==> src/rtl/uart_tx_core_if.sv <==
// Transmit-side handshake bundle for uart_tx_core.
// Optional macro UART_TX_TWO_STOP_EN adds the stop2 request bit.
interface uart_tx_core_if #(
    parameter int unsigned DATA_WIDTH = 8
);
    logic [DATA_WIDTH-1:0] P_DATA;
    logic                  data_valid;
    logic                  par_en;
    logic                  par_type;
    logic [5:0]            pre_scale;
`ifdef UART_TX_TWO_STOP_EN
    logic                  stop2;
`endif
    logic                  TX_OUT;
    logic                  busy;
    logic                  tx_done;

    // Requester side (controller / FIFO)
    modport master (
        output P_DATA, data_valid, par_en, par_type, pre_scale,
`ifdef UART_TX_TWO_STOP_EN
        output stop2,
`endif
        input  TX_OUT, busy, tx_done
    );

    // Transmitter side
    modport slave (
        input  P_DATA, data_valid, par_en, par_type, pre_scale,
`ifdef UART_TX_TWO_STOP_EN
        input  stop2,
`endif
        output TX_OUT, busy, tx_done
    );
endinterface

==> src/rtl/uart_tx_core.sv <==
// UART transmitter: start bit, DATA_WIDTH data bits LSB first, optional parity, stop bit.
// Each bit lasts pre_scale clk cycles (0 means 64). All frame settings are latched on accept.
// Optional macro UART_TX_TWO_STOP_EN adds a stop2 request giving a double-length stop bit.
module uart_tx_core #(
    parameter int unsigned DATA_WIDTH = 8
) (
    input logic           clk,
    input logic           rst_n,
    uart_tx_core_if.slave tx
);

    typedef enum logic [2:0] {StIdle, StStart, StData, StParity, StStop} state_e;

    state_e                state_q, state_d;
    logic [DATA_WIDTH-1:0] shadow_q, shadow_d;
    logic                  par_en_q, par_en_d;
    logic                  par_type_q, par_type_d;
    logic [5:0]            pre_q, pre_d;
    logic [5:0]            edge_cnt_q, edge_cnt_d;
    logic [3:0]            bit_cnt_q, bit_cnt_d;
    logic                  tx_q, tx_d;
    logic                  busy_q, busy_d;
    logic                  tx_done;
    logic                  accept;
    logic                  bit_end;
    logic                  last_data;
    logic                  last_stop;
    logic [15:0]           data_ext;

    assign accept    = (state_q == StIdle) && tx.data_valid;
    // pre_q == 0 wraps to 63 here, so the counter runs the full 64 cycles
    assign bit_end   = (edge_cnt_q == pre_q - 6'd1);
    assign last_data = (bit_cnt_q == 4'(DATA_WIDTH - 1));

`ifdef UART_TX_TWO_STOP_EN
    logic stop2_q, stop2_d;
    logic stop_cnt_q, stop_cnt_d;

    assign last_stop = !stop2_q || stop_cnt_q;
`else
    assign last_stop = 1'b1;
`endif

    // State register
    always_ff @(posedge clk or negedge rst_n) begin
        if (!rst_n) begin
            state_q <= StIdle;
        end else begin
            state_q <= state_d;
        end
    end

    // Next-state logic: every non-idle state advances on a bit boundary
    always_comb begin
        state_d = state_q;
        unique case (state_q)
            StIdle:   if (tx.data_valid) state_d = StStart;
            StStart:  if (bit_end) state_d = StData;
            StData:   if (bit_end && last_data) state_d = par_en_q ? StParity : StStop;
            StParity: if (bit_end) state_d = StStop;
            StStop:   if (bit_end && last_stop) state_d = StIdle;
            default:  state_d = StIdle;
        endcase
    end

    // Shadow registers and bit/edge counters
    always_comb begin
        shadow_d   = shadow_q;
        par_en_d   = par_en_q;
        par_type_d = par_type_q;
        pre_d      = pre_q;
        edge_cnt_d = edge_cnt_q;
        bit_cnt_d  = bit_cnt_q;
`ifdef UART_TX_TWO_STOP_EN
        stop2_d    = stop2_q;
        stop_cnt_d = stop_cnt_q;
`endif
        if (accept) begin
            shadow_d   = tx.P_DATA;
            par_en_d   = tx.par_en;
            par_type_d = tx.par_type;
            pre_d      = tx.pre_scale;
            edge_cnt_d = 6'd0;
            bit_cnt_d  = 4'd0;
`ifdef UART_TX_TWO_STOP_EN
            stop2_d    = tx.stop2;
            stop_cnt_d = 1'b0;
`endif
        end else if (state_q != StIdle) begin
            edge_cnt_d = bit_end ? 6'd0 : edge_cnt_q + 6'd1;
            if (state_q == StData && bit_end) begin
                bit_cnt_d = bit_cnt_q + 4'd1;
            end
`ifdef UART_TX_TWO_STOP_EN
            if (state_q == StStop && bit_end) begin
                stop_cnt_d = 1'b1;
            end
`endif
        end
    end

    // Outputs: line level follows the state being entered so TX_OUT is registered
    always_comb begin
        data_ext = 16'(shadow_d);
        tx_d     = 1'b1;
        unique case (state_d)
            StStart:  tx_d = 1'b0;
            StData:   tx_d = data_ext[bit_cnt_d];
            StParity: tx_d = par_type_d ? ~^shadow_d : ^shadow_d;
            default:  tx_d = 1'b1;
        endcase
        busy_d  = (state_d != StIdle);
        tx_done = (state_q == StStop) && bit_end && last_stop;
    end

    // Datapath and output registers
    always_ff @(posedge clk or negedge rst_n) begin
        if (!rst_n) begin
            shadow_q   <= '0;
            par_en_q   <= 1'b0;
            par_type_q <= 1'b0;
            pre_q      <= 6'd0;
            edge_cnt_q <= 6'd0;
            bit_cnt_q  <= 4'd0;
            tx_q       <= 1'b1;
            busy_q     <= 1'b0;
`ifdef UART_TX_TWO_STOP_EN
            stop2_q    <= 1'b0;
            stop_cnt_q <= 1'b0;
`endif
        end else begin
            shadow_q   <= shadow_d;
            par_en_q   <= par_en_d;
            par_type_q <= par_type_d;
            pre_q      <= pre_d;
            edge_cnt_q <= edge_cnt_d;
            bit_cnt_q  <= bit_cnt_d;
            tx_q       <= tx_d;
            busy_q     <= busy_d;
`ifdef UART_TX_TWO_STOP_EN
            stop2_q    <= stop2_d;
            stop_cnt_q <= stop_cnt_d;
`endif
        end
    end

    assign tx.TX_OUT  = tx_q;
    assign tx.busy    = busy_q;
    assign tx.tx_done = tx_done;

endmodule

==> src/flat_wrapper.sv <==
// flat-port wrapper written by rule: the top's interface ports become plain ports
module uart_tx_core_flat 
#(
    parameter int unsigned DATA_WIDTH = 8
)
  (clk, rst_n, tx_P_DATA, tx_data_valid, tx_par_en, tx_par_type, tx_pre_scale, tx_TX_OUT, tx_busy, tx_tx_done);
  uart_tx_core_if #(.DATA_WIDTH(DATA_WIDTH)) tx_i ();
  input logic clk;
  input logic rst_n;
  input wire logic [$bits(tx_i.P_DATA)-1:0] tx_P_DATA;
  input wire logic [$bits(tx_i.data_valid)-1:0] tx_data_valid;
  input wire logic [$bits(tx_i.par_en)-1:0] tx_par_en;
  input wire logic [$bits(tx_i.par_type)-1:0] tx_par_type;
  input wire logic [$bits(tx_i.pre_scale)-1:0] tx_pre_scale;
  output wire logic [$bits(tx_i.TX_OUT)-1:0] tx_TX_OUT;
  output wire logic [$bits(tx_i.busy)-1:0] tx_busy;
  output wire logic [$bits(tx_i.tx_done)-1:0] tx_tx_done;
  assign tx_i.P_DATA = tx_P_DATA;
  assign tx_i.data_valid = tx_data_valid;
  assign tx_i.par_en = tx_par_en;
  assign tx_i.par_type = tx_par_type;
  assign tx_i.pre_scale = tx_pre_scale;
  assign tx_TX_OUT = tx_i.TX_OUT;
  assign tx_busy = tx_i.busy;
  assign tx_tx_done = tx_i.tx_done;
  uart_tx_core #(.DATA_WIDTH(DATA_WIDTH)) u_core (.clk(clk), .rst_n(rst_n), .tx(tx_i));
endmodule
==> config.mk <==
export PLATFORM = asap7
export DESIGN_NAME = uart_tx_core_flat
export DESIGN_NICKNAME = d
export VERILOG_FILES = /design/src/rtl/uart_tx_core_if.sv /design/src/rtl/uart_tx_core.sv /design/src/flat_wrapper.sv
export SDC_FILE = /design/constraint.sdc
export NUM_CORES = 1
export LEC_CHECK = 0
export BUFFER_PORTS_ARGS = -buffer_cell BUFx2_ASAP7_75t_R
export CAP_MARGIN = 25
export CORE_UTILIZATION = 40
export CORNER = BC
export CTS_BUF_LIST = BUFx4_ASAP7_75t_R
export DETAILED_ROUTE_END_ITERATION = 6
export GPL_TIMING_DRIVEN = 0
export HOLD_SLACK_MARGIN = 6.0
export PLACE_DENSITY_LB_ADDON = 0.15
export SETUP_SLACK_MARGIN = 40.0
export SYNTH_ARGS = -nofsm -noshare
export SYNTH_HDL_FRONTEND = slang
export SYNTH_SLANG_ARGS = --single-unit
export TNS_END_PERCENT = 1
==> constraint.sdc <==
# times in ps, capacitances in fF
create_clock -name clk -period 600 [get_ports clk]
set_input_delay 60 -clock clk [delete_from_list [all_inputs] [get_ports clk]]
set_output_delay 60 -clock clk [all_outputs]
set_load 1 [all_outputs]
---- Word-level counts from Yosys, hierarchy flattened ----
Index checks and enable logic that the tools add are counted.
storage, ports and cells
  flip-flop bits (word level) ............. 31
  input bits .............................. 19
  logic and storage cells ................. 51
cells by class
  add/sub/neg operators ................... 3
  order comparisons ....................... 1
  equal/unequal tests ..................... 9
  multiplexer cells ....................... 19
  reductions and logical operators ........ 10
operator list
  kind                   count
  $mux W3                6
  $mux W6                3
  $pmux W3 S5            1
  $eq A3 B2 Y1 const B   4
  $mux W4                3
  $mux W8                1
  $reduce_xnor A8 Y1     1
  $reduce_xor A8 Y1      1
  $add A6 B1 Y6 const B  1
  $eq A3 B1 Y1 const B   2
  $eq A6 B6 Y1           1
  $reduce_bool A3 Y1     2
  $sub A6 B1 Y6 const B  1
  $lt A4 B5 Y1 const B   1
  $add A4 B1 Y4 const B  1
  $bmux W1 S4            1
  $eq A4 B3 Y1 const B   1
  $logic_and A1 B1 Y1    4
  $eq A3 B3 Y1 const B   1
  $logic_not A3 Y1       1
  $mux W1                3
  $pmux W1 S3            1
  $reduce_bool A2 Y1     1

---- Logic depth before layout (Yosys ltp) ----
Gate-level depths: netlist (run 1).
  word-level depth ........................ 9
  mapped depth ............................ 10
  mapped depth without buffers ............ 9

---- Least setup slack after synthesis (run 1) ----
OpenSTA, ideal clock, no wires.
  path kind ............................... register -> register
  start point ............................. register u_core.pre_q[1]
  end point ............................... register u_core.tx_q, in the netlist u_core.tx.TX_OUT
  data arrival time ....................... 257.0 ps
  data required time ...................... 585.2 ps
  setup slack ............................. 328.2 ps
  stages on the path, launching flop included .. 10
  clock period less this slack ............ 271.8 ps
  cells stage by stage .................... DFFASRHQNx1 -> AND4x1 -> OA31x2 -> AOI211x1 -> OA211x2 -> XNOR2x1 -> OR5x1 -> NAND2x1 -> OR4x1 -> OA211x2
on the way
  word-level cells in the longest chain between the ends .. 9
  elaborated cells on any way between the ends .. 18
RTL lines
  what                           line                 text
  start: declaration             uart_tx_core.sv:18   logic [5:0] pre_q, pre_d;
  start signal: assignment       uart_tx_core.sv:135  pre_q <= pre_d;
  $sub A6 B1 Y6 (*)              uart_tx_core.sv:32   assign bit_end = (edge_cnt_q == pre_q - 6'd1);
  $eq A6 B6 Y1 (*)               uart_tx_core.sv:32
  $logic_and A1 B1 Y1            uart_tx_core.sv:91   if (state_q == StData && bit_end) begin
  $mux W4                        uart_tx_core.sv:91
  $mux W4                        uart_tx_core.sv:89   end else if (state_q != StIdle) begin
  $mux W4                        uart_tx_core.sv:78   if (accept) begin
  $bmux W1 S4                    uart_tx_core.sv:108  StData: tx_d = data_ext[bit_cnt_d];
  $mux W1 (not written as such)  uart_tx_core.sv:108
  $pmux W1 S3 (*)                uart_tx_core.sv:106  unique case (state_d)
  named net u_core.tx_d          uart_tx_core.sv:21   logic tx_q, tx_d;
  end signal: assignment         uart_tx_core.sv:138  tx_q <= tx_d;
  end: declaration               uart_tx_core.sv:21
Mark *: on every way through the listed nets, which the timed path passes. The rest lies on a longest branch. The select of a mux whose other input is x is not followed.
A chain may end at the register's enable or synchronous reset.

---- Final worst setup path (run 1) ----
Same ends and word-level chain as after synthesis.

==> flow_summary.yaml, run 1 <==
layout:
  instances_no_fill: 315
  fillers: 396
  finalNetCount: 271
  final_core_util: 0.482
  area_delta_synth_final_pct: 18.6
  n_antenna_cell: 0
  design_area_um2: 34.0
  drive_gt1_frac: 0.336
power_and_ir_drop:
  comb_power_share: 0.072
  p_seq_frac: 0.468
  cellLeakagePower_nw: 20.3
  peakVddDrop_mv: 0.806
  p_clk_frac: 0.460
  swShare: 0.310
  power.density_nw_per_um2: 3450
  internal_power_mw: 0.0808
  p_switching_mw: 0.0363
setup_path:
  crit_cells: 9
  critPathKind: "register to register"
  path_max_fanout: 5
  r2r_cells: 9
  crit_slowest_cell: "DFFASRHQNx1"
  critical_path.cell_chain: "AND4x1 > OA31x2 > AOI211x1 > OA211x2 > XNOR2x1 > OR5x1 > NAND2x1 > OR4x1 > OA211x2"
  cpLargestDelayFamily: "compound AO/OA/AOI/OAI gates"
  critPathLaunchType: "register"
  worstPathRequired_ps: 628
  worst_path_most_repeated_cell: "OA211x2"
  crit_buf_inv: 0
  cp.arrival_ps: 319
  crit_path_end_kind: "register"
  slowest_delay_ps: 55
run:
  maxCapViolations: 0
clock_tree:
  cts_buffer_depth: 2
  ctsResizeCount: 0
  clkTransAtPathRegs_ps: 17
  postCtsSetupBuffers: 0
  cts_root_buffer: "BUFx4"
  htree_levels: 2
  hold_buffers: 0
  clk_latency_ps: 41
  clock_sink_count: 31
  cts_tree: "done"
  cts_buffers: 5
die:
  coreArea_um2: 70.5
  dieArea_um2: 110
  start_util: 0.407
  fp.dieH_um: 10.5
  die_w_um: 10.5
  core.rowCount: 31
  num_io_pins: 22
routing:
  avgRoutedWirePerCell_um: 1.60
  vias: 1884
  viasPerCell: 5.98
  drtPass1Iterations: 3
  wl_m3_um: 250
  drt-initial-drc-count: 61
  m2_length_um: 213
  m4_length_um: 28
  drc: 0
  routed_wirelength_um: 503
  postRouteAntennaNets: 0
sta:
  finalSetupTns_ps: 0
  slew_viol_final: 0
  final-hold-violation-count: 0
  rsz0062_at_grt: "no"
  fmax_ghz: 3.44
  skew_ps: 2.30
  min_period_ps: 291
  slew_headroom: 0.674
  worstMarginPinSlew_ps: 104
  setup_ws_ps: 309
  final.period_utilization: 0.484
  finalSetupViolations: 0
logic_synthesis:
  yosys_register_bits: 31
  synth.distinct_cells: 34
  async_flop_share: 1.00
  yosys_most_used_dff: "DFFASRHQNx1"
  syn_inst: 195
  synth.avg_cell_area_um2: 0.147
  yosys-top-cells-count: "DFFASRHQNx1 (31), INVx1 (23), AO21x1 (15)"
  synth_top_cell_by_area: "DFFASRHQNx1"
  synth_top_area_share: 0.410
  synthTopCellsByArea: "DFFASRHQNx1 (41%), XNOR2x2 (6.2%), OA21x2 (5.0%)"
  yosysWarnings: 1
  synth.most_common_cell: "DFFASRHQNx1"
  seq_area_frac_synth: 0.410
  syn-cell-area_um2: 28.7
grt:
  grt-busiest-layer: "M2"
  grt_pass1_wl_um: 851
  grt_start_max_net_pins: 32
  use_m2: 0.137
  first_global_vias: 1802
  grtUsagem3: 0.121
  grt-ovfl-total: 0
  grt_usage: 0.0605
  use_m4: 0.0209
hold_path:
  whs_path_depth: 2
  hold_path.class: "input pin to register"
place:
  portBuffers: 20
  dpl_cell_area_um2: 33.3
  dp_slack_ps: 314
  dp.cells: 307
  gp_congestion: 0.545
  dp_hpwl_um: 373
status:
  status: "completed"
## flip-flops by register name, summed over array words and instances, names as in the netlist
signal	count
u_core.edge_cnt_q	6
u_core.par_type_q	1
u_core.pre_q	6
u_core.par_en_q	1
u_core.bit_cnt_q	4
u_core.tx.TX_OUT	1
u_core.tx.busy	1
u_core.shadow_q	8
u_core.state_q	3
## per-stage QoR
step / hold WS (ps) / power, mW
2_1_floorplan: 34.2 / 0.0603
5_1_grt: 28.2 / 0.121
3_3_place_gp: 46.3 / 0.0648
6_report: 29.6 / 0.117
4_1_cts: 29.0 / 0.119
3_5_place_dp: 46.5 / 0.0648
## cell type report
type	instances	area, um^2	share of cell area
clock inverter	3	0.233	0.00686
timing repair buffer	20	1.46	0.0429
buffer	5	0.452	0.0133
multi-input combinational	134	15.4	0.452
sequential	31	11.8	0.346
tap	62	1.81	0.0532
inverter	24	1.06	0.0313
tie	31	1.36	0.0399
clock buffer	5	0.510	0.0150
## worst register-to-register path, delay by kind of cell (launching register included)
kind | cells | stage delay [ps]
flops | 1 | 55
xor+xnor | 1 | 23
simple gates | 4 | 89
compound gates | 4 | 110
## power groups by stage
stage               sequential [mW]  clock (mW)  combinational [mW]
CTS                          0.0548      0.0554             0.00847
global route                 0.0547      0.0568             0.00904
detailed placement           0.0564           0             0.00846
global placement             0.0564           0             0.00846
finish                       0.0548      0.0539             0.00844
floorplan                    0.0563           0             0.00402
## worst paths after layout
| path | start | endpoint | slack (ps) |
|---|---|---|---|
| max reg2reg | u_core.pre_q[1]$_DFFE_PN0P_ | u_core.tx.TX_OUT$_DFF_PN1_ | 309 |
| min in group asynchronous | rst_n | u_core.pre_q[1]$_DFFE_PN0P_ | 33 |
| min | tx_pre_scale[2] | u_core.pre_q[2]$_DFFE_PN0P_ | 30 |
| min reg2reg | u_core.par_type_q$_DFF_PN0_ | u_core.par_type_q$_DFF_PN0_ | 46 |
| max in group asynchronous | rst_n | u_core.tx.TX_OUT$_DFF_PN1_ | 520 |
| max | u_core.pre_q[1]$_DFFE_PN0P_ | u_core.tx.TX_OUT$_DFF_PN1_ | 309 |
## kinds of logic (layout without fill, tap and decap cells)
group | after synthesis | in the layout | synth area share
compound gates | 47 | 47 | 0.185
xor+xnor | 22 | 22 | 0.126
buf+inv | 29 | 57 | 0.0529
flops | 31 | 31 | 0.410
other cells | 1 | 31 | 0.00153
simple gates | 65 | 65 | 0.225
## per-layer routing
layer,part of all wire,vias up
M1,-,733
M2,0.42,1072
M7,0,-
M4,0.056,17
M5,0.022,0
M6,0,0
M3,0.50,62
## placed cells by master, fill, tap and decap left out, drive strengths merged, types with 10 or more instances in the layout
cell	netlist	layout
AND3	11	11
OR3	12	12
BUF	5	30
AO21	15	15
TIEHI	1	31
OA21	14	14
XNOR2	17	17
NAND2	10	10
DFFASRHQN	31	31
INV	24	27
(Power assumes the default switching activity.)
==> inputs of run 2 (changes only) <==
clock period = 270 ps   (was 600 ps; I/O delays follow)
==> flow_summary.yaml, run 2 (same netlist as run 1, synthesis figures left out) <==
clock_tree:
  clock_sink_count: 31
  htree_levels: 2
  clk_latency_ps: 40
  cts_root_buffer: "BUFx4"
  cts_buffer_depth: 2
  cts_buffers: 5
  clkTransAtPathRegs_ps: 15
  cts_tree: "done"
status:
  status: "finished with violations"
  failed_checks: "negative setup slack"
sta:
  worstMarginPinSlew_ps: 105
  setup_ws_ps: -1.95
  slew_headroom: 0.672
  holdWs_ps: 7.49
  slew_viol_final: 0
  final-hold-violation-count: 0
  fmax_ghz: 3.68
  rsz0062_at_grt: "yes"
  finalSetupViolations: 1
  final.period_utilization: 1.01
  min_period_ps: 272
  skew_ps: 1.95
setup_path:
  critPathKind: "register to register"
  cp.arrival_ps: 299
  crit_path_end_kind: "register"
  critPathLaunchType: "register"
  path_max_fanout: 4
  worstPathRequired_ps: 297
hold_path:
  hold_path.class: "input pin to register"
grt:
  grt_usage: 0.0623
  use_m4: 0.0217
  grt-busiest-layer: "M2"
  first_global_vias: 1922
  grtUsagem3: 0.125
  grt_start_max_net_pins: 32
  grt_pass1_wl_um: 877
  grt-ovfl-total: 0
  use_m2: 0.140
routing:
  drt-initial-drc-count: 63
  drtPass1Iterations: 4
  vias: 1986
  viasPerCell: 5.88
  routed_wirelength_um: 517
  drc: 0
  postRouteAntennaNets: 0
  avgRoutedWirePerCell_um: 1.53
run:
  maxCapViolations: 0
layout:
  layout_common_cells: "DFFASRHQNx1 (31), TIEHIx1 (31), BUFx2 (30)"
  finalNetCount: 294
  area_delta_synth_final_pct: 25.3
  drive_gt1_frac: 0.395
  largest_reg_flops: 8
  n_antenna_cell: 0
  top_register: "u_core.shadow_q"
  largestRegisters: "u_core.shadow_q: 8 flops, u_core.edge_cnt_q: 6 flops, u_core.pre_q: 6 flops"
  instances_no_fill: 338
  final_core_util: 0.510
die:
  dieArea_um2: 110
  die_w_um: 10.5
  num_io_pins: 22
  core.rowCount: 31
  coreArea_um2: 70.5
  fp.dieH_um: 10.5
  start_util: 0.407
place:
  portBuffers: 20
  dp_slack_ps: -11.5
  dp.cells: 307
  gp_congestion: 0.560
  dp_hpwl_um: 372
power_and_ir_drop:
  power.density_nw_per_um2: 7220
  peakVddDrop_mv: 2.48
  cellLeakagePower_nw: 22.4
## run 2: changes by cell type in the layout (fill, tap and decap cells not counted)
cell,delta
INVx2,+1
AND2x4,+1
INVx4,-2
BUFx3,+14
AO21x2,+1
AO21x1,-1
AND2x2,-1
BUFx4,+1
BUFx2,+9
## run 2: final cells by class
type,instances,area (um^2)
Clock inverter,2,0.117
Multi-Input combinational cell,134,15.4
Timing Repair Buffer,43,3.34
Inverter,24,1.06
Tie cell,31,1.36
Buffer,5,0.452
Clock buffer,6,0.612
Fill cell,397,34.6
Tap cell,62,1.81
Sequential cell,31,11.8
## run 2: layer usage
layer | vias to the layer above | part of all wire | routed length (um)
M6 | 0 | 0 | 0
M4 | 18 | 0.050 | 26
M1 | 779 | - | -
M2 | 1123 | 0.43 | 220
M5 | 0 | 0.033 | 17
M3 | 66 | 0.49 | 252
M7 | - | 0 | 0
## run 2: worst paths after layout
check / startpoint / endpoint / slack, ps / cells after the start
min: tx_par_en / u_core.par_en_q$_DFFE_PN0P_ / 7 / 3
min in group asynchronous: rst_n / u_core.edge_cnt_q[4]$_DFFE_PN0P_ / 12 / 2
min reg2reg: u_core.par_type_q$_DFF_PN0_ / u_core.par_type_q$_DFF_PN0_ / 47 / 2
max in group asynchronous: rst_n / u_core.tx.TX_OUT$_DFF_PN1_ / 211 / 2
max: u_core.pre_q[2]$_DFFE_PN0P_ / u_core.tx.TX_OUT$_DFF_PN1_ / -2 / 9
max reg2reg: u_core.pre_q[2]$_DFFE_PN0P_ / u_core.tx.TX_OUT$_DFF_PN1_ / -2 / 9
## run 2: repair_timing
action / in CTS / in global routing
pin swaps: 16 / 10
hold buffers: 10 / 0
hold endpoints to repair: 27 / 0
setup endpoints to repair: 3 / 4
setup buffers: 13 / 0
gates resized for setup: 3 / 0
## run 2: power by group
part | switching, mW | internal (mW) | leakage (nW)
Combinational | 0.0116 | 0.0101 | 18.3
Clock | 0.0604 | 0.0553 | 0.522
Sequential | 0 | 0.122 | 3.59
Total | 0.0720 | 0.187 | 22.4
## run 2: worst max-delay path, stage by stage, from the launching register on
cell and delay [ps]:
DFFASRHQNx1 47, AND4x1 27, OA31x2 23, AOI211x1 24, OA211x2 43, XNOR2x1 23
OR5x1 30, NAND2x1 10, OR4x1 12, OA211x2 19
## run 2: through the flow
step	cell area, um^2	TNS [ps]	total power, mW
4_1_cts	35.9	-2.18	0.262
3_3_place_gp	33.3	-12.1	0.144
5_1_grt	35.9	-10.5	0.269
3_5_place_dp	33.3	-11.5	0.144
6_report	35.9	-1.95	0.259
2_1_floorplan	30.0	0	0.134
==> inputs of run 3 (changes only) <==
clock period = 300 ps   (was 270 ps; I/O delays follow)
==> flow_summary.yaml, run 3 (same netlist as run 1, synthesis figures left out) <==
layout:
  n_antenna_cell: 0
  largest_reg_flops: 8
  instances_no_fill: 338
  drive_gt1_frac: 0.395
  area_delta_synth_final_pct: 25.1
  top_register: "u_core.shadow_q"
  finalNetCount: 294
  largestRegisters: "u_core.shadow_q: 8 flops, u_core.edge_cnt_q: 6 flops, u_core.pre_q: 6 flops"
  design_area_um2: 35.9
  fillers: 395
  final_core_util: 0.509
  layout_common_cells: "BUFx2 (31), DFFASRHQNx1 (31), TIEHIx1 (31)"
place:
  dpl_cell_area_um2: 33.3
  portBuffers: 20
  gp_congestion: 0.560
  dp_slack_ps: 18.5
  dp.cells: 307
  dp_hpwl_um: 372
clock_tree:
  htree_levels: 2
  clk_latency_ps: 40
  cts_root_buffer: "BUFx4"
  cts_tree: "done"
  cts_buffer_depth: 2
  clock_sink_count: 31
  clkTransAtPathRegs_ps: 15
  cts_buffers: 5
sta:
  min_period_ps: 272
  worstMarginPinSlew_ps: 105
  final-hold-violation-count: 0
  fmax_ghz: 3.68
  rsz0062_at_grt: "yes"
  finalSetupViolations: 0
  slew_headroom: 0.671
  skew_ps: 1.90
  slew_viol_final: 0
  finalSetupTns_ps: 0
  setup_ws_ps: 28.0
  holdWs_ps: 10.5
  final.period_utilization: 0.907
routing:
  drtPass1Iterations: 4
  vias: 1969
  wl_m3_um: 250
  m2_length_um: 220
  drt-initial-drc-count: 54
  drc: 0
  viasPerCell: 5.83
  routed_wirelength_um: 514
  top_layer_used: "M5"
  m4_length_um: 24
  avgRoutedWirePerCell_um: 1.52
  postRouteAntennaNets: 0
grt:
  grt_start_max_net_pins: 32
  grt_usage: 0.0619
  grt_pass1_wl_um: 871
  first_global_vias: 1914
  grt-ovfl-total: 0
die:
  die_w_um: 10.5
  num_io_pins: 22
  fp.dieH_um: 10.5
  core.rowCount: 31
  coreArea_um2: 70.5
  dieArea_um2: 110
  start_util: 0.407
power_and_ir_drop:
  power_mw: 0.234
  peakVddDrop_mv: 2.24
  power.density_nw_per_um2: 6510
  cellLeakagePower_nw: 22.3
setup_path:
  reg2reg_slack_ps: 28
  critPathKind: "register to register"
  worstPathRequired_ps: 327
  path_max_fanout: 4
  critPathLaunchType: "register"
  cp.arrival_ps: 299
  crit_path_end_kind: "register"
hold_path:
  hold_path.class: "input pin to register"
run:
  maxCapViolations: 0
status:
  status: "completed"
==> run 3: cell count changes in the layout (fill, tap and decap cells not counted) <==
cell / before / now
BUFx2: 30 / 31
BUFx3: 17 / 16
AND2x2: 5 / 6
AND2x4: 2 / 1
==> run 3: area by class of cell <==
class | instances | area, um^2 | share of cell area
Tie cell | 31 | 1.36 | 0.0378
Inverter | 24 | 1.06 | 0.0297
Buffer | 5 | 0.452 | 0.0126
Clock buffer | 6 | 0.612 | 0.0171
Sequential cell | 31 | 11.8 | 0.328
Tap cell | 62 | 1.81 | 0.0504
Multi-Input combinational cell | 134 | 15.4 | 0.429
Timing Repair Buffer | 43 | 3.32 | 0.0927
Clock inverter | 2 | 0.117 | 0.00325
==> run 3: per-layer routing <==
layer,vias to the layer above,GRT usage
M3,58,0.123
M2,1114,0.139
M1,779,-
M6,0,0
M5,0,0.0180
M7,-,0
M4,18,0.0220
==> run 3: path summary, 6_finish.rpt <==
check / from / endpoint / cells after the start
max in group asynchronous: rst_n / u_core.tx.TX_OUT$_DFF_PN1_ / 2
hold reg to reg: u_core.par_type_q$_DFF_PN0_ / u_core.par_type_q$_DFF_PN0_ / 2
setup / recovery: u_core.pre_q[2]$_DFFE_PN0P_ / u_core.tx.TX_OUT$_DFF_PN1_ / 9
hold / removal: tx_par_en / u_core.par_en_q$_DFFE_PN0P_ / 3
setup reg to reg: u_core.pre_q[2]$_DFFE_PN0P_ / u_core.tx.TX_OUT$_DFF_PN1_ / 9
min in group asynchronous: rst_n / u_core.edge_cnt_q[4]$_DFFE_PN0P_ / 2
==> run 3: power breakdown <==
part           leakage, nW  internal [mW]  switching [mW]
registers             3.59          0.110               0
clock network        0.522         0.0498          0.0545
logic                 18.2        0.00912          0.0104
total                 22.3          0.169          0.0649
==> run 3: what timing repair did <==
| action | CTS | global route |
|---|---|---|
| endpoints found under the setup margin | 1 | 1 |
| pin swaps | 8 | 0 |
| hold buffers | 7 | 3 |
| resized for setup | 1 | 0 |
| setup buffers | 13 | 0 |
| endpoints found under the hold margin | 7 | 4 |
==> run 3: critical path, stage by stage (launching register included) <==
cell	delay [ps]
DFFASRHQNx1	47
AND4x1	27
OA31x2	23
AOI211x1	24
OA211x2	43
XNOR2x1	23
OR5x1	30
NAND2x1	10
OR4x1	12
OA211x2	19
